==> src/rtl/dual_issue_pkg.sv <==
// Shared decode helpers for the fetch-to-decode issue queue.
package dual_issue_pkg;

  localparam logic [5:0] OP_RTYPE = 6'h00;
  localparam logic [5:0] OP_J     = 6'h02;
  localparam logic [5:0] OP_JAL   = 6'h03;
  localparam logic [5:0] OP_BEQ   = 6'h04;
  localparam logic [5:0] OP_BNE   = 6'h05;
  localparam logic [5:0] OP_ADDI  = 6'h08;
  localparam logic [5:0] OP_ADDIU = 6'h09;
  localparam logic [5:0] OP_SLTI  = 6'h0A;
  localparam logic [5:0] OP_SLTIU = 6'h0B;
  localparam logic [5:0] OP_ANDI  = 6'h0C;
  localparam logic [5:0] OP_ORI   = 6'h0D;
  localparam logic [5:0] OP_XORI  = 6'h0E;
  localparam logic [5:0] OP_LUI   = 6'h0F;
  localparam logic [5:0] OP_LW    = 6'h23;
  localparam logic [5:0] OP_SW    = 6'h2B;
  localparam logic [5:0] FN_JR    = 6'h08;

  localparam logic [31:0] NOP = 32'h0;

  // One queue slot: instruction word and its PC.
  typedef struct packed {
    logic [31:0] instr;
    logic [31:0] pc;
  } q_entry_t;

  function automatic logic is_ctrl(input logic [31:0] i);
    logic [5:0] op;
    op = i[31:26];
    return (op == OP_BEQ) || (op == OP_BNE) || (op == OP_J) || (op == OP_JAL) ||
           ((op == OP_RTYPE) && (i[5:0] == FN_JR));
  endfunction

  function automatic logic is_mem(input logic [31:0] i);
    return (i[31:26] == OP_LW) || (i[31:26] == OP_SW);
  endfunction

  // Architectural register written by i; 0 when nothing is written.
  function automatic logic [4:0] dest_reg(input logic [31:0] i);
    logic [5:0] op;
    op = i[31:26];
    case (op)
      OP_RTYPE: return (i[5:0] == FN_JR) ? 5'd0 : i[15:11];
      OP_JAL:   return 5'd31;
      OP_LW, OP_ADDI, OP_ADDIU, OP_SLTI, OP_SLTIU,
      OP_ANDI, OP_ORI, OP_XORI, OP_LUI: return i[20:16];
      default:  return 5'd0;
    endcase
  endfunction

  // rt is a source operand (rs is always treated as one).
  function automatic logic reads_rt(input logic [31:0] i);
    logic [5:0] op;
    op = i[31:26];
    return (op == OP_RTYPE) || (op == OP_SW) || (op == OP_BEQ) || (op == OP_BNE);
  endfunction

endpackage

==> src/rtl/dual_issue_buffer_issue_pair_check.sv <==
// Decides whether the two oldest queued instructions can go to decode together.
module issue_pair_check
  import dual_issue_pkg::*;
(
  input  logic [31:0] h0,
  input  logic [31:0] h1,
  input  logic        h0_present,
  input  logic        h1_present,
  output logic        pair_ok
);

  logic [4:0] d0;
  logic       raw;
  logic       waw;

  // Slot 2 must not depend on or overwrite slot 1's result, and a
  // control transfer or a second memory op always forces single issue.
  always_comb begin
    d0      = dest_reg(h0);
    raw     = (d0 == h1[25:21]) || (reads_rt(h1) && (d0 == h1[20:16]));
    waw     = (d0 == dest_reg(h1));
    pair_ok = h0_present && h1_present &&
              !is_ctrl(h0) && !is_ctrl(h1) &&
              !(is_mem(h0) && is_mem(h1)) &&
              (d0 != 5'd0) && !raw && !waw;
  end

endmodule

==> src/rtl/dual_issue_buffer.sv <==
// Circular fetch queue feeding the decode slot pair, two in / up to two out.
module dual_issue_buffer
  import dual_issue_pkg::*;
#(
  parameter int DEPTH = 8,
  parameter int PTR_W = 3
) (
  input  logic        clk,
  input  logic        rst,
  input  logic        flush,
  input  logic        stall,
  input  logic        in_valid1,
  input  logic        in_valid2,
  input  logic [31:0] in_instr1,
  input  logic [31:0] in_instr2,
  input  logic [31:0] in_pc1,
  output logic        in_ready,
  output logic [31:0] instruction1,
  output logic [31:0] instruction2,
  output logic [31:0] pc1,
  output logic [31:0] pc2,
  output logic        issue_valid1,
  output logic        issue_valid2
);

  localparam logic [PTR_W:0] CNT_ZERO  = '0;
  localparam logic [PTR_W:0] CNT_ONE   = (PTR_W+1)'(1);
  localparam logic [PTR_W:0] CNT_TWO   = (PTR_W+1)'(2);
  localparam logic [PTR_W:0] READY_MAX = (PTR_W+1)'(DEPTH - 2);

  q_entry_t         mem [DEPTH];
  logic [PTR_W-1:0] wr_ptr, rd_ptr;
  logic [PTR_W:0]   count, count_nxt;
  logic [PTR_W:0]   wr_n, iss_n;
  logic             wr_en, wr_two;
  logic             h0_present, h1_present, pair_ok;
  logic             do_issue, issue_pair, issue_single;
  q_entry_t         h0, h1;

  assign h0 = mem[rd_ptr];
  assign h1 = mem[rd_ptr + PTR_W'(1)];

  assign h0_present = (count != CNT_ZERO);
  assign h1_present = (count >= CNT_TWO);

  issue_pair_check u_pair_check (
    .h0         (h0.instr),
    .h1         (h1.instr),
    .h0_present (h0_present),
    .h1_present (h1_present),
    .pair_ok    (pair_ok)
  );

  // Write/issue decisions and the net occupancy change for this cycle.
  always_comb begin
    wr_en        = in_ready && in_valid1 && !flush;
    wr_two       = wr_en && in_valid2;
    do_issue     = !stall && !flush;
    issue_pair   = do_issue && pair_ok;
    issue_single = do_issue && !pair_ok && h0_present;
    wr_n         = wr_two ? CNT_TWO : (wr_en ? CNT_ONE : CNT_ZERO);
    iss_n        = issue_pair ? CNT_TWO : (issue_single ? CNT_ONE : CNT_ZERO);
    count_nxt    = flush ? CNT_ZERO : (count + wr_n - iss_n);
  end

  // Queue storage; holds no control state so it needs no reset.
  always_ff @(posedge clk) begin
    if (wr_en)  mem[wr_ptr]              <= '{instr: in_instr1, pc: in_pc1};
    if (wr_two) mem[wr_ptr + PTR_W'(1)]  <= '{instr: in_instr2, pc: in_pc1 + 32'd4};
  end

  // Pointers, occupancy and the registered ready; flush snaps head to tail.
  always_ff @(posedge clk or negedge rst) begin
    if (!rst) begin
      wr_ptr   <= '0;
      rd_ptr   <= '0;
      count    <= '0;
      in_ready <= 1'b1;
    end else begin
      wr_ptr   <= wr_ptr + wr_n[PTR_W-1:0];
      rd_ptr   <= flush ? wr_ptr : (rd_ptr + iss_n[PTR_W-1:0]);
      count    <= count_nxt;
      in_ready <= (count_nxt <= READY_MAX);
    end
  end

  // Decode slot registers: flush clears, stall holds, otherwise pair/single/empty.
  always_ff @(posedge clk or negedge rst) begin
    if (!rst) begin
      instruction1 <= NOP;
      instruction2 <= NOP;
      pc1          <= '0;
      pc2          <= '0;
      issue_valid1 <= 1'b0;
      issue_valid2 <= 1'b0;
    end else if (flush) begin
      instruction1 <= NOP;
      instruction2 <= NOP;
      pc1          <= '0;
      pc2          <= '0;
      issue_valid1 <= 1'b0;
      issue_valid2 <= 1'b0;
    end else if (!stall) begin
      if (issue_pair) begin
        instruction1 <= h0.instr;
        instruction2 <= h1.instr;
        pc1          <= h0.pc;
        pc2          <= h1.pc;
        issue_valid1 <= 1'b1;
        issue_valid2 <= 1'b1;
      end else if (issue_single) begin
        instruction1 <= h0.instr;
        instruction2 <= NOP;
        pc1          <= h0.pc;
        pc2          <= '0;
        issue_valid1 <= 1'b1;
        issue_valid2 <= 1'b0;
      end else begin
        instruction1 <= NOP;
        instruction2 <= NOP;
        pc1          <= '0;
        pc2          <= '0;
        issue_valid1 <= 1'b0;
        issue_valid2 <= 1'b0;
      end
    end
  end

endmodule

==> config.mk <==
export PLATFORM = asap7
export DESIGN_NAME = dual_issue_buffer
export DESIGN_NICKNAME = d
export VERILOG_FILES = /design/src/rtl/dual_issue_pkg.sv /design/src/rtl/dual_issue_buffer_issue_pair_check.sv /design/src/rtl/dual_issue_buffer.sv
export SDC_FILE = /design/constraint.sdc
export NUM_CORES = 1
export LEC_CHECK = 0
export ABC_AREA = 1
export BUFFER_PORTS_ARGS = -buffer_cell BUFx2_ASAP7_75t_R
export CORE_AREA = 1 1 42.1 42.3
export CORNER = BC
export DETAILED_ROUTE_END_ITERATION = 10
export DIE_AREA = 0 0 43.1 43.3
export GPL_TIMING_DRIVEN = 0
export SYNTH_ARGS = -nofsm -noshare
export SYNTH_HDL_FRONTEND = slang
export SYNTH_SLANG_ARGS = --single-unit
==> constraint.sdc <==
# times in ps, capacitances in fF
create_clock -name clk -period 800 [get_ports clk]
set_input_delay 160 -clock clk [delete_from_list [all_inputs] [get_ports clk]]
set_output_delay 160 -clock clk [all_outputs]
set_load 2 [all_outputs]
==> asap7_excerpts/config.mk <==
# Some lines of asap7/config.mk
# A value set with ?= is a default, which the design's own settings replace.
export DONT_USE_CELLS          = *x1p*_ASAP7* *xp*_ASAP7*
export DONT_USE_CELLS          += SDF* ICG*
export MIN_ROUTING_LAYER       ?= M2
export MIN_CLK_ROUTING_LAYER   ?= M4
export MAX_ROUTING_LAYER       ?= M7
==> asap7_excerpts/tech.lef <==
# Some lines of asap7/lef/asap7_tech_1x_201209.lef
LAYER M1
  TYPE ROUTING ;
  DIRECTION VERTICAL ;
  PITCH 0.036 ;
  WIDTH 0.018 ;
END M1
LAYER M2
  TYPE ROUTING ;
  DIRECTION HORIZONTAL ;
  WIDTH 0.018 ;
  PITCH 0.045 0.036 ;
END M2
LAYER M3
  TYPE ROUTING ;
  DIRECTION VERTICAL ;
  PITCH 0.036 ;
  WIDTH 0.018 ;
END M3
LAYER M4
  TYPE ROUTING ;
  DIRECTION HORIZONTAL ;
  PITCH 0.048 ;
  WIDTH 0.024 ;
END M4
LAYER M5
  TYPE ROUTING ;
  DIRECTION VERTICAL ;
  PITCH 0.048 ;
  WIDTH 0.024 ;
END M5
LAYER M6
  TYPE ROUTING ;
  DIRECTION HORIZONTAL ;
  PITCH 0.064 ;
  WIDTH 0.032 ;
END M6
LAYER M7
  TYPE ROUTING ;
  DIRECTION VERTICAL ;
  PITCH 0.064 ;
  WIDTH 0.032 ;
  TYPE ROUTING ;
  DIRECTION VERTICAL ;
END M7
# Some lines of asap7/lef/asap7sc7p5t_28_R_1x_220121a.lef
SITE asap7sc7p5t
  CLASS CORE ;
  SIZE 0.054 BY 0.270 ;
END asap7sc7p5t
==> asap7_excerpts/setRC.tcl <==
# Some lines of asap7/setRC.tcl
# kohm/um and fF/um, for estimates until the routed wires are extracted.
set_layer_rc -layer M2 -resistance 4.62311E-02 -capacitance 1.84542E-01
set_layer_rc -layer M3 -resistance 3.63251E-02 -capacitance 1.53955E-01
set_layer_rc -layer M4 -resistance 2.03083E-02 -capacitance 1.89434E-01
set_layer_rc -layer M5 -resistance 1.93005E-02 -capacitance 1.71593E-01
set_layer_rc -layer M6 -resistance 1.18619E-02 -capacitance 1.76146E-01
set_layer_rc -layer M7 -resistance 1.25311E-02 -capacitance 1.47030E-01
set_wire_rc -signal -resistance 3.23151E-02 -capacitance 1.73323E-01
set_wire_rc -clock -resistance 5.13971E-02 -capacitance 1.44549E-01
==> asap7_excerpts/cells.lib <==
/* An excerpt, not the whole library; the values are those that the flow read. Cells: for some kinds
   of gate, the type with the most instances after synthesis of the first run. It also covers part
   of the worst setup path after synthesis of the first run. Some of that path's arcs have their
   delay table, in full. All files have the units and conditions of the first. Other cells,
   attributes and tables are omitted. */
/* asap7/lib/NLDM/asap7sc7p5t_AO_RVT_FF_nldm_211120.lib.gz */
library (asap7sc7p5t_AO_RVT_FF_nldm_211120) {
  delay_model : table_lookup;
  capacitive_load_unit (1,ff);
  leakage_power_unit : "1pW";
  time_unit : "1ps";
  voltage_unit : "1V";
  input_threshold_pct_fall : 50;
  input_threshold_pct_rise : 50;
  nom_temperature : 0;
  nom_voltage : 0.77;
  output_threshold_pct_fall : 50;
  output_threshold_pct_rise : 50;
  slew_lower_threshold_pct_fall : 10;
  slew_lower_threshold_pct_rise : 10;
  slew_upper_threshold_pct_fall : 90;
  slew_upper_threshold_pct_rise : 90;
  operating_conditions (PVT_0P77V_0C) {
    process : 1;
    temperature : 0;
    voltage : 0.77;
  }
  lu_table_template (delay_template_7x7_x1) {
    variable_1 : input_net_transition;
    variable_2 : total_output_net_capacitance;
  }
  cell (AO21x1_ASAP7_75t_R) {
    area : 0.08748;
    leakage_power () {
      value : 82.0151;
    }
    pin (Y) {
      direction : output;
      function : "(A1 * A2) + (B)";
    }
    pin (A1) {
      direction : input;
      capacitance : 0.620008;
    }
    pin (A2) {
      direction : input;
      capacitance : 0.634173;
    }
    pin (B) {
      direction : input;
      capacitance : 0.634463;
    }
  }
  cell (AOI21x1_ASAP7_75t_R) {
    area : 0.11664;
    pin (Y) {
      direction : output;
      function : "(!A1 * !B) + (!A2 * !B)";
      timing () {
        related_pin : "A1";
        timing_sense : negative_unate;
        timing_type : combinational;
        cell_rise (delay_template_7x7_x1) {
          index_1 ("5, 10, 20, 40, 80, 160, 320");
          index_2 ("0.36, 0.72, 1.44, 2.88, 5.76, 11.52, 23.04");
          values ( \
            "5.96814, 7.00437, 8.97875, 12.7661, 20.1556, 34.7842, 63.9627", \
            "6.90835, 8.06032, 10.0689, 13.8955, 21.3279, 36.0135, 65.1987", \
            "8.19471, 9.52115, 11.8893, 16.1288, 23.6446, 38.3999, 67.5834", \
            "10.0914, 11.7436, 14.5985, 19.5889, 28.0893, 42.9824, 72.2318", \
            "12.8026, 14.9031, 18.5292, 24.7752, 35.0048, 51.9836, 82.2085", \
            "16.9301, 19.694, 24.4606, 32.3027, 45.0723, 65.3918, 100.019", \
            "23.0616, 26.7893, 33.0203, 43.1364, 59.5542, 85.3671, 126.967" \
          );
        }
      }
    }
    pin (A1) {
      direction : input;
      capacitance : 1.23979;
    }
    pin (A2) {
      direction : input;
      capacitance : 1.08977;
    }
    pin (B) {
      direction : input;
      capacitance : 1.24162;
    }
  }
}
/* asap7/lib/NLDM/asap7sc7p5t_INVBUF_RVT_FF_nldm_220122.lib.gz */
library (asap7sc7p5t_INVBUF_RVT_FF_nldm_211120) {
  cell (BUFx2_ASAP7_75t_R) {
    area : 0.0729;
    leakage_power () {
      value : 86.9786;
    }
    pin (Y) {
      direction : output;
      function : "A";
    }
    pin (A) {
      direction : input;
      capacitance : 0.577042;
    }
  }
  cell (INVx1_ASAP7_75t_R) {
    area : 0.04374;
    leakage_power () {
      value : 32.6162;
    }
    pin (Y) {
      direction : output;
      function : "!A";
    }
    pin (A) {
      direction : input;
      capacitance : 0.683716;
    }
  }
}
/* asap7/lib/NLDM/asap7sc7p5t_OA_RVT_FF_nldm_211120.lib.gz */
library (asap7sc7p5t_OA_RVT_FF_nldm_211120) {
  lu_table_template (delay_template_7x7_x1) {
    variable_1 : input_net_transition;
    variable_2 : total_output_net_capacitance;
  }
  cell (OAI21x1_ASAP7_75t_R) {
    area : 0.11664;
    pin (Y) {
      direction : output;
      function : "(!A1 * !A2) + (!B)";
      timing () {
        related_pin : "A2";
        timing_sense : negative_unate;
        timing_type : combinational;
        cell_fall (delay_template_7x7_x1) {
          index_1 ("5, 10, 20, 40, 80, 160, 320");
          index_2 ("0.72, 1.44, 2.88, 5.76, 11.52, 23.04, 46.08");
          values ( \
            "6.1407, 7.62529, 10.5357, 16.291, 27.7669, 50.6991, 96.5487", \
            "7.03989, 8.62288, 11.5487, 17.3292, 28.7951, 51.7664, 97.5718", \
            "8.36556, 10.1542, 13.3661, 19.3591, 30.8321, 53.7934, 99.5353", \
            "10.1684, 12.3779, 16.1787, 22.8269, 34.9538, 57.8568, 103.512", \
            "12.2802, 15.118, 19.957, 28.0669, 41.8763, 65.9036, 111.606", \
            "14.4928, 18.3007, 24.6923, 35.2034, 52.0272, 79.6169, 127.832", \
            "16.2646, 21.3055, 29.7408, 43.5864, 65.4117, 99.0525, 155.253" \
          );
        }
      }
    }
    pin (A1) {
      direction : input;
      capacitance : 1.23921;
    }
    pin (A2) {
      direction : input;
      capacitance : 1.07892;
    }
    pin (B) {
      direction : input;
      capacitance : 1.37889;
    }
  }
}
/* asap7/lib/NLDM/asap7sc7p5t_SEQ_RVT_FF_nldm_220123.lib */
library (asap7sc7p5t_SEQ_RVT_FF_nldm_220123) {
  cell (DFFHQNx1_ASAP7_75t_R) {
    area : 0.2916;
    leakage_power () {
      value : 150.698;
    }
    pin (QN) {
      direction : output;
      function : "IQN";
    }
    pin (CLK) {
      direction : input;
      capacitance : 0.52201;
    }
    pin (D) {
      direction : input;
      capacitance : 0.62135;
    }
    ff (IQN,IQNN) {
      clocked_on : "CLK";
      next_state : "!D";
    }
  }
}
Use of the excerpt's cells after synthesis of the first run
Cells by type
  INVx1: count 706, area 30.880 µm²
  AO21x1: count 620, area 54.238 µm²
  DFFHQNx1: count 512, area 149.299 µm²
  BUFx2: count 354, area 25.807 µm²
  OAI21x1: count 206, area 24.028 µm²
  AOI21x1: count 86, area 10.031 µm²
  other types (42): count 2069, area 277.180 µm²
  total: count 4553, area 571.463 µm²

Slew, load and delay along the worst setup path after synthesis of the first run
Ideal clock, no wire load.
Start of the path
  kind: flip-flop to flip-flop
  launch clock arrival: 0.0 ps
Arcs
  DFFASRHQNx1: timing arc CLK to QN, edges rise to fall, input transition 0.0 ps, load 1.33 fF, cell delay 38.3 ps
  BUFx6f: timing arc A to Y, edges fall to fall, input transition 18.3 ps, load 7.93 fF, cell delay 18.6 ps
  BUFx12f: timing arc A to Y, edges fall to fall, input transition 10.4 ps, load 16.53 fF, cell delay 17.0 ps
  BUFx12f: timing arc A to Y, edges fall to fall, input transition 11.9 ps, load 13.42 fF, cell delay 16.7 ps
  BUFx12f: timing arc A to Y, edges fall to fall, input transition 10.4 ps, load 12.95 fF, cell delay 16.1 ps
  NOR3x1: timing arc B to Y, edges fall to rise, input transition 10.1 ps, load 1.05 fF, cell delay 10.4 ps
  NOR2x1: timing arc A to Y, edges rise to fall, input transition 16.8 ps, load 1.24 fF, cell delay 11.6 ps
  AOI21x1: timing arc A1 to Y, edges fall to rise, input transition 12.7 ps, load 2.23 fF, cell delay 12.7 ps
  NOR2x2: timing arc B to Y, edges rise to fall, input transition 19.6 ps, load 5.77 fF, cell delay 15.6 ps
  NAND3x1: timing arc C to Y, edges fall to rise, input transition 20.4 ps, load 2.18 fF, cell delay 20.2 ps
  OAI21x1: timing arc A2 to Y, edges rise to fall, input transition 24.8 ps, load 7.02 fF, cell delay 22.7 ps
  NAND3x1: timing arc B to Y, edges fall to rise, input transition 36.8 ps, load 1.42 fF, cell delay 20.5 ps
  [... 7 more ...]
  INVx1: timing arc A to Y, edges fall to rise, input transition 15.9 ps, load 1.76 fF, cell delay 11.4 ps
  BUFx2: timing arc A to Y, edges rise to rise, input transition 14.5 ps, load 12.28 fF, cell delay 30.8 ps
  FAx1: timing arc CI to SN, edges rise to rise, input transition 39.1 ps, load 2.06 fF, cell delay 51.1 ps
  INVx1: timing arc A to Y, edges rise to fall, input transition 49.9 ps, load 4.42 fF, cell delay 25.0 ps
  FAx1: timing arc A to CON, edges fall to rise, input transition 31.8 ps, load 0.68 fF, cell delay 19.9 ps
  INVx1: timing arc A to Y, edges rise to fall, input transition 28.6 ps, load 1.84 fF, cell delay 12.7 ps
  OAI21x1: timing arc A1 to Y, edges fall to rise, input transition 15.6 ps, load 0.63 fF, cell delay 10.3 ps
  AO21x1: timing arc B to Y, edges rise to rise, input transition 12.1 ps, load 0.68 fF, cell delay 12.2 ps
  INVx1: timing arc A to Y, edges rise to fall, input transition 7.8 ps, load 1.67 fF, cell delay 7.8 ps
  NAND2x1: timing arc A to Y, edges fall to rise, input transition 10.2 ps, load 1.05 fF, cell delay 10.4 ps
  NOR2x1: timing arc A to Y, edges rise to fall, input transition 12.5 ps, load 1.24 fF, cell delay 10.4 ps
  AOI21x1: timing arc B to Y, edges fall to rise, input transition 11.7 ps, load 0.62 fF, cell delay 9.2 ps
At the end point
  data arrival time: 516.8 ps
  required time: 785.0 ps
  slack: 268.1 ps

==> metrics.txt, run 1 <==
status complete, no violations; P_leak 342 nW; die area 1870 µm²; largest net degree at the start of global routing 54; drc violations 0; post-synthesis compound-gate area fraction 0.382; Post-CTS Resized 0; Tcrit/Tclk final 0.824; fill count 8265; WL/cell 4.91 µm; I/O pin count 233; ys flop type DFFHQNx1; area share of fa/ha/maj cells after synthesis 0.00107; gr usage total 0.162; pre-CTS setup slack 158 ps; Worst path most repeated cell NOR2x1; Core ar. 1680 µm²; CTS Sinks 653; proportion of layout cells with a drive suffix above 1 0.224; root buf cell BUFx8; placed cell count 5295; Final nets 5058; Slew @ Worst Pin 147 ps; Post-Synthesis Cells 4553; register area 203 µm²; RSZ-0062 raised after global routing no; Max Root-Sink Buffers 3; number of max-cap violations 0; Max VDD drop 0.00490 V; critical path class reg -> reg; flops & latches, synth 653; Routed M2 length 8.03 mm; Hold/Removal Path Class reg -> reg; area share of the largest cell type after synthesis 0.261; CTS tree done; Synth async-reset ratio 0.216; Most Crowded Layer GR M2; cell row count 152; sequential area share after synthesis 0.355; drt total wl 26.3 mm; final hold vios 0; Post-CTS Hold Buffers 0; Iter 0 DRT Violations 1649; crit path max fanout 10; Clock Skews 10.4 ps; vias in the first global route 41600; Synth area leaders DFFHQNx1 26%, AO21x1 9.5%, DFFASRHQNx1 9.4%; XOR/XNOR Fraction of Synth Area 0.0129; fin worst setup slack 141 ps; Post-DP Area 605 µm²; vias per cell 9.86; setup total negative slack 0 ps; postcts setup bufs 0; DRT antenna net count 0; clock-pin slew on the worst setup and hold paths 15 ps; max_slew headroom 0.541; fin crit period 659 ps; Total Power 8.75 mW; Vias 52900; CTS buffer count 37; multi-input logic area 305 µm²; worst endpoint data arrival time 723 ps; DR WL M3 11.6 mm; data required time of the worst path 864 ps; Post-Layout Inst Area 620 µm²; crit-path max cell delay 59 ps; M2 Use GR 0.338; non-filler cells, final 5361; post-synth top area cell DFFHQNx1; Startpoint Class register; worst hold margin 35.0 ps; Mean Syn Cell Area 0.126 µm²; first-pass GRT wire length 33.8 mm; routability cong. 0.694; fin util 0.368; final-report max-slew violation count 0; worst skew pair latency 82 ps; number of antenna diodes 0; Ys Warns 1; Simple-Gate Fraction of Synth Area 0.137; pwr dens 14100 nW/µm²; H-tree levels 2; routing usage on M3 0.307; DR WL M4 5.24 mm; Congestion Overflow GR 0; largest family of logic cells by synthesized area compound AO/OA/AOI/OAI gates; synth unique cells 48; drt pass-1 iters 6; GR Util M4 0.102; final setup fails 0; die height 43.3 µm; slowest CP cell FAx1; fmax 1.52 GHz; Initial Util 0.339; Port Buf Inserts 219; DP HPWL 19.2 mm; synth-to-layout area growth 8.51%; Die Wd 43.1 µm; Netlist Area Pre-Place 571 µm²; CP Capture Type register
final cells by class:
type                       instances  area share
clock inverter                    14     0.00193
inverter                         712      0.0506
clock buffer                      52      0.0219
buffer                           398      0.0524
tap                              381      0.0179
timing repair buffer             221      0.0268
tie                              141     0.00995
multi-input combinational       2789       0.492
sequential                       653       0.327
cells in the final DEF, fill, tap and decap left out, drive strengths merged, types with 149 or more instances in the layout:
master	synthesis	routed
AND3	168	168
AO21	620	620
AO22	232	232
AO221	258	258
BUF	398	671
DFFHQN	512	512
INV	712	726
NAND2	149	149
NOR2	296	296
OA21	209	209
OAI21	206	206
final timing paths:
path | cells after the start | slack (ps) | end | startpoint
setup / recovery | 30 | 141 | in_ready | rd_ptr[1]
hold / removal | 1 | 35 | mem[7][20] | mem[7][20]
setup reg to reg | 30 | 141 | in_ready | rd_ptr[1]
min in group asynchronous | 1 | 93 | issue_valid2 | rst
hold reg to reg | 1 | 35 | mem[7][20] | mem[7][20]
max in group asynchronous | 3 | 554 | instruction2[2] | rst
state kept, by name, summed over array words and instances, names as in the netlist:
| register | cells |
|---|---|
| issue_valid1 | 1 |
| rd_ptr | 3 |
| instruction2 | 32 |
| pc1 | 32 |
| pc2 | 32 |
| issue_valid2 | 1 |
| wr_ptr | 3 |
| count | 4 |
| mem | 512 |
| in_ready | 1 |
| instruction1 | 32 |
metal layers:
metal | vias up | part of all wire
M7 | - | 0.0038
M6 | 20 | 0.0061
M5 | 121 | 0.046
M4 | 982 | 0.20
M3 | 6170 | 0.44
M2 | 28900 | 0.30
M1 | 16600 | -
cells in the mapped netlist (all sizes together) (15+ instances only):
cell type,count
INV,712
AO21,620
DFFHQN,512
BUF,398
NOR2,296
AO221,258
AO22,232
OA21,209
OAI21,206
AND3,168
NAND2,149
DFFASRHQN,141
AO32,130
AND2,104
AOI21,86
OAI22,82
XOR2,41
AOI22,35
OR3,33
NOR3,30
AOI221,20
OR4,17
NAND3,16
OA22,15
report_power, final:
group | leakage [nW] | internal, mW | switching (mW)
Combinational | 234 | 2.02 | 3.18
Clock | 14.2 | 0.485 | 0.491
Sequential | 93.5 | 2.21 | 0.364
Total | 342 | 4.71 | 4.04
kinds of logic (layout without fill, tap and decap cells):
kind of cell               after synthesis  after routing
DFF                                    653            653
and+or+nand+nor                        830            830
AOI/OAI and AO/OA                     1910           1910
adders and majority gates                3              3
xor gates and xnor gates                46             46
other                                    1            141
buffers and inverters                 1110           1397
critical path: cells and delay by family, from the launching register on:
| family | cells | cell delay, ps |
|---|---|---|
| fa+ha+maj | 2 | 80 |
| compound gates | 6 | 78 |
| xor+xnor | 1 | 28 |
| flops | 1 | 52 |
| simple gates | 12 | 182 |
| buf+inv | 9 | 189 |
Power figures use the tool's default switching activity.
==> run 2, diff against run 1 <==
Settings changed: ABC_AREA 1 to 0, CORE_AREA 1 1 42.1 42.3 to 1 1 42.6 42.8, DIE_AREA 0 0 43.1 43.3 to 0 0 43.6 43.8.
Clock period 800 ps to 585 ps, I/O delays scaled along.
==> metrics.txt, run 2 <==
fin util 0.371 (+0.00290); DP HPWL 20.3 mm (+5.6%); die height 43.8 µm (+1.2%); final-report max-slew violation count 0 (unchanged); data required time of the worst path 649 ps (-215 ps); register area 203 µm² (unchanged); drc violations 0 (unchanged); max_slew headroom 0.639 (+0.0980); Max Root-Sink Buffers 3 (unchanged); final hold vios 0 (unchanged); worst reg2reg path startpoint rd_ptr[1]; largest net degree at the start of global routing 56 (+3.7%); fill count 8473 (+2.5%); synth-to-layout area growth 9.50%; routing usage on M3 0.270 (-0.0372); Initial Util 0.339 (-0.000439); crit-path max cell delay 51 ps (-8 ps); Post-Synthesis Cells 4664 (+2.4%); ys flop type DFFHQNx1; combinational share of power 0.578 (-0.016); Seq pwr share 0.314 (+0.020); GR Util M4 0.0996 (-0.00200); Int Pwr 6.87 mW (+46%); vias in the first global route 41400 (-0.57%); Synth async-reset ratio 0.216 (unchanged); Most Crowded Layer GR M2; RSZ-0062 raised after global routing yes; Final nets 5196 (+2.7%); R2R setup slack 5 ps (-136 ps); gr usage total 0.151 (-0.0111); sw frac 0.431 (-0.0303); Congestion Overflow GR 0 (unchanged); worst setup path end in_ready; CTS buffer count 36 (-2.7%); crit path max fanout 10 (unchanged); I/O pin count 233 (unchanged); Ys Warns 1 (unchanged); post-synth top area cell DFFHQNx1; clock-pin slew on the worst setup and hold paths 15 ps (about the same); Vias 53100 (+0.49%); pwr dens 18900 nW/µm² (+34%); Slew @ Worst Pin 115 ps (-31.4 ps); Port Buf Inserts 194 (-11%); P_leak 397 nW (+16%); Post-DP Area 618 µm² (+2.0%); Top reg by flops mem; drt pass-1 iters 5 (-1); crit-path cells BUFx3, BUFx12f, BUFx12f, BUFx6f, BUFx4f, BUFx6f, AO21x1, AO221x1, NAND3x1, AO21x2, AND3x1, XNOR2x2, OR5x1, AND3x1, BUFx6f, NAND2x2, FAx1, INVx1, FAx1, XNOR2x2, XNOR2x2, AND2x4, OAI21x1, OA21x2; Core ar. 1730 µm² (+2.5%); Netlist Area Pre-Place 585 µm² (+2.4%); vias per cell 9.65 (-2.1%); non-filler cells, final 5503 (+2.6%); WL/cell 4.61 µm (-6.1%); fmax 1.72 GHz (+14%); Iter 0 DRT Violations 1583 (-4.0%); first-pass GRT wire length 32.8 mm (-2.8%); M2 Use GR 0.337 (about the same); slowest CP cell DFFASRHQNx1; critical path class reg -> reg; cell depth of the worst flop-to-flop path 24 (-20%); proportion of layout cells with a drive suffix above 1 0.368 (+0.144); RR Endpoint in_ready; number of antenna diodes 0 (unchanged); CTS tree done; clock share of power 0.108 (-0.004); Clock Skews 9.87 ps (-0.539 ps); drt total wl 25.4 mm (-3.6%); fin crit period 580 ps (-79.2 ps); Critical Path Start rd_ptr[1]; Hold/Removal Path Class reg -> reg; commonest cells after routing, fill and taps aside 642 x BUFx2, 523 x NAND2x1, 512 x DFFHQNx1, 428 x OA211x2, 388 x INVx1; Die Wd 43.6 µm (+1.2%); cell row count 154 (+1.3%); sequential area share after synthesis 0.347 (-0.00826); root buf cell BUFx8; DRT antenna net count 0 (unchanged); placed cell count 5387 (+1.7%); worst skew pair latency 80 ps (-2 ps); CP Capture Type register; multi-input logic area 330 µm² (+8.1%); Startpoint Class register; most frequent cell after synthesis NAND2x1; number of max-cap violations 0 (unchanged); hold path cells 1 (unchanged); routability cong. 0.731 (+5.3%); commonest non-fill, non-tap cell in the layout BUFx2; H-tree levels 2 (unchanged); Post-synth top cells 529 x NAND2x1, 512 x DFFHQNx1, 453 x BUFx2, 428 x OA211x2, 389 x INVx1; CTS Sinks 653 (unchanged); Tcrit/Tclk final 0.992 (+0.168); Synth area leaders DFFHQNx1 26%, DFFASRHQNx1 9.1%, OA211x2 8.5%; Total Power 12.1 mW (+38%); area share of the largest cell type after synthesis 0.255 (-0.00608); final setup fails 0 (unchanged); Max VDD drop 0.00510 V (+4.0%); Post-Layout Inst Area 641 µm² (+3.3%); max reg flops 512 (unchanged); Switch Pwr 5.21 mW (+29%); die area 1910 µm² (+2.3%); status complete, no violations; Mean Syn Cell Area 0.125 µm² (about the same); synth unique cells 49 (+2.1%); flops & latches, synth 653 (unchanged); worst endpoint data arrival time 644 ps (-79 ps)
## run 2: timing repair
action / in CTS / in global routing
setup endpoints to repair: 4 / 2
pin swaps: 14 / 39
cloned: 0 / 4
setup buffers: 16 / 32
gates resized for setup: 31 / 54
hold buffers: 0 / 0
## run 2: logic make-up (layout without fill, tap and decap cells)
| family | Yosys count | in the layout | synth area share |
|---|---|---|---|
| AOI/OAI and AO/OA | 1820 | 1820 | 0.352 |
| xor gates and xnor gates | 74 | 74 | 0.0203 |
| adders and majority gates | 3 | 3 | 0.00105 |
| buffers and inverters | 878 | 1191 | 0.0919 |
| DFF | 653 | 653 | 0.347 |
| other | 1 | 141 | 0.0000748 |
| and+or+nand+nor | 1235 | 1235 | 0.188 |
## run 2: power groups by stage
stage / Clock, mW / Combinational, mW / Sequential [mW]
floorplan: 0 / 5.21 / 3.58
global placement: 0 / 6.52 / 3.80
detailed placement: 0 / 6.55 / 3.81
CTS: 1.29 / 6.62 / 3.75
global route: 1.34 / 7.09 / 3.80
finish: 1.30 / 6.98 / 3.79
## run 2: worst max-delay path, delay by kind of cell (launching register included)
| family | cells | cell delay, ps |
|---|---|---|
| xor gates and xnor gates | 3 | 75 |
| AOI/OAI and AO/OA | 5 | 88 |
| buffers and inverters | 8 | 146 |
| DFF | 1 | 51 |
| adders and majority gates | 2 | 69 |
| and+or+nand+nor | 6 | 117 |
## run 2: worst min-delay path by stage
stage                     startpoint               end
after global routing      mem[1][32]        mem[1][32]
after CTS                        rst  instruction1[31]
after global placement    mem[1][61]        mem[1][61]
final                     mem[5][17]        mem[5][17]
after detailed placement  mem[5][27]        mem[5][27]
after floorplan           mem[1][61]        mem[1][61]
## run 2: per-stage QoR
| stage | setup TNS [ps] | hold slack [ps] | worst slack (ps) |
|---|---|---|---|
| finish | 0 | 35.9 | 4.76 |
| global route | -5.69 | 36.5 | -5.69 |
| CTS | 0 | 34.3 | 0.598 |
| detailed placement | -298 | 35.8 | -105 |
| global placement | -282 | 35.1 | -100 |
| floorplan | 0 | 34.0 | 0.387 |
## run 2: layout make-up
| class | count | area share |
|---|---|---|
| multi-input combinational | 3132 | 0.514 |
| tap | 386 | 0.0176 |
| buffer | 485 | 0.0603 |
| sequential | 653 | 0.316 |
| tie | 141 | 0.00963 |
| clock inverter | 12 | 0.00241 |
| timing repair buffer | 249 | 0.0316 |
| inverter | 393 | 0.0270 |
| clock buffer | 52 | 0.0206 |
## run 2: per-layer routing
layer	share of wire	wire length [µm]	vias to the layer above
M7	0.00039	10	-
M6	0.0041	105	4
M5	0.040	1010	62
M4	0.20	4950	774
M3	0.42	10700	5931
M2	0.34	8620	29100
M1	-	-	17300
==> run 3, diff against run 2 <==
Settings changed: CORE_AREA 1 1 42.6 42.8 to 0.8 0.8 42.4 42.6, CTS_CLUSTER_SIZE set to 30, DIE_AREA 0 0 43.6 43.8 to 0 0 43.2 43.4, MAX_ROUTING_LAYER set to M5.
==> metrics.txt, run 3 (synthesis gave the netlist of run 2 again) <==
status complete, no violations; worst skew pair latency 82 ps (+2 ps); drt pass-1 iters 8 (+3); H-tree levels 2 (unchanged); CTS tree done; WL/cell 4.60 µm (-0.15%); commonest cells after routing, fill and taps aside 638 x BUFx2, 526 x NAND2x1, 512 x DFFHQNx1, 428 x OA211x2, 388 x INVx1; max reg flops 512 (unchanged); DRT antenna net count 0 (unchanged); Routed M2 length 8.96 mm (+4.0%); Top reg by flops mem; Core ar. 1730 µm² (+0.13%); slowest CP cell FAx1; Die Wd 43.2 µm (-0.92%); number of antenna diodes 0 (unchanged); Startpoint Class register; multi-input logic area 329 µm² (about the same); vias per cell 9.71 (+0.57%); I/O pin count 233 (unchanged); synth-to-layout area growth 9.01%; routability cong. 0.837 (+14%); data required time of the worst path 650 ps (about the same); commonest non-fill, non-tap cell in the layout BUFx2; max_slew headroom 0.505 (-0.134); P_leak 392 nW (-1.1%); Hold/Removal Path Class reg -> reg; cell row count 154 (unchanged); crit-path cells BUFx3, BUFx12f, BUFx12f, BUFx6f, BUFx4f, BUFx4f, AO21x1, AO221x2, NAND3x1, AO21x2, AND3x1, XNOR2x2, OR5x1, AND3x1, BUFx6f, NAND2x2, FAx1, INVx1, FAx1, XNOR2x2, XNOR2x2, AND2x4, OAI21x1, OA21x2; pwr dens 18800 nW/µm² (-0.54%); Congestion Overflow GR 0 (unchanged); Tcrit/Tclk final 0.987 (-0.00517); critical path class reg -> reg; Iter 0 DRT Violations 1717 (+8.5%); largest net degree at the start of global routing 57 (+1.8%); Max Root-Sink Buffers 3 (unchanged); CTS Sinks 653 (unchanged); fill count 8469 (-0.047%); Max VDD drop 0.00513 V (+0.61%); Slew @ Worst Pin 158 ps (+42.8 ps); DP HPWL 20.3 mm (-0.20%); proportion of layout cells with a drive suffix above 1 0.366 (-0.00218); Vias 53300 (+0.28%); register area 203 µm² (unchanged); drt total wl 25.3 mm (-0.44%); vias in the first global route 41000 (-0.96%); CP Capture Type register; final-report max-slew violation count 0 (unchanged); Post-CTS Hold Buffers 0 (unchanged); Worst path most repeated cell XNOR2x2; crit path max fanout 10 (unchanged); final setup fails 0 (unchanged); fin crit period 577 ps (-3.03 ps); final hold vios 0 (unchanged); drc violations 0 (unchanged); number of max-cap violations 0 (unchanged); first-pass GRT wire length 33.0 mm (+0.55%); DR WL M4 4.66 mm (-5.9%); DR WL M3 11.0 mm (+2.8%); worst endpoint data arrival time 642 ps (-2 ps); Total Power 12.0 mW (-0.99%); gr usage total 0.199 (+0.0490); Initial Util 0.338 (-0.000440); non-filler cells, final 5487 (-0.29%); clock-pin slew on the worst setup and hold paths 16 ps (about the same); Final nets 5181 (-0.29%); fmax 1.73 GHz (+0.52%); CTS buffer count 35 (-2.8%); Port Buf Inserts 194 (unchanged); die height 43.4 µm (-0.91%); placed cell count 5386 (-0.019%); root buf cell BUFx8; crit-path max cell delay 48 ps (-3 ps); Clock Skews 10.2 ps (+0.310 ps); die area 1870 µm² (-1.8%)
run 3: what timing repair did:
| item | 4_1_cts | 5_1_grt |
|---|---|---|
| pin swaps | 14 | 30 |
| gates resized for setup | 31 | 35 |
| setup buffers | 17 | 20 |
| setup endpoints to repair | 4 | 2 |
| gates cloned | 0 | 2 |
run 3: worst max-delay path: cells and delay by family (launching register included):
kind | cells | cell delay [ps]
fa+ha+maj | 2 | 69
xor+xnor | 3 | 75
flops | 1 | 47
simple gates | 6 | 114
compound gates | 5 | 89
buf+inv | 8 | 150
run 3: layout make-up:
| class | instances | share of cell area |
|---|---|---|
| multi-input combinational | 3133 | 0.517 |
| clock inverter | 14 | 0.00359 |
| clock buffer | 48 | 0.0189 |
| buffer | 485 | 0.0597 |
| inverter | 393 | 0.0271 |
| sequential | 653 | 0.318 |
| timing repair buffer | 234 | 0.0289 |
| tie | 141 | 0.00967 |
| tap | 386 | 0.0176 |
run 3: per-stage QoR:
step | cell area (µm²) | hold WS (ps) | setup TNS [ps] | setup WS [ps] | utilization
2_1_floorplan | 591 | 34.0 | 0 | 0.387 | -
3_3_place_gp | 617 | 35.1 | -282 | -101 | 0.357
3_5_place_dp | 617 | 35.4 | -301 | -105 | 0.357
4_1_cts | 634 | 35.6 | 0 | 0.0845 | 0.367
5_1_grt | 638 | 36.4 | -2.35 | -2.35 | 0.369
6_report | 638 | 35.6 | 0 | 7.78 | 0.369
run 3: path summary, 6_finish.rpt:
path	cells past startpoint	startpoint	slack, ps	to
hold / removal	1	mem[1][61]	36	mem[1][61]
max in group asynchronous	2	rst	411	pc1[28]
hold reg to reg	1	mem[1][61]	36	mem[1][61]
setup / recovery	24	rd_ptr[1]	8	in_ready
setup reg to reg	24	rd_ptr[1]	8	in_ready
min in group asynchronous	1	rst	54	instruction2[14]
run 3: layer usage:
metal,vias to the layer above,part of all wire,global-route usage
M7,-,0,-
M6,0,0,-
M5,0,0.026,0.0226
M4,688,0.18,0.0855
M1,17200,-,-
M2,29500,0.35,0.363
M3,5878,0.43,0.284
run 3: report_power, final:
group	switching, mW	internal [mW]
sequential	0.796	3.00
combinational	3.74	3.18
clock	0.656	0.588
total	5.19	6.77
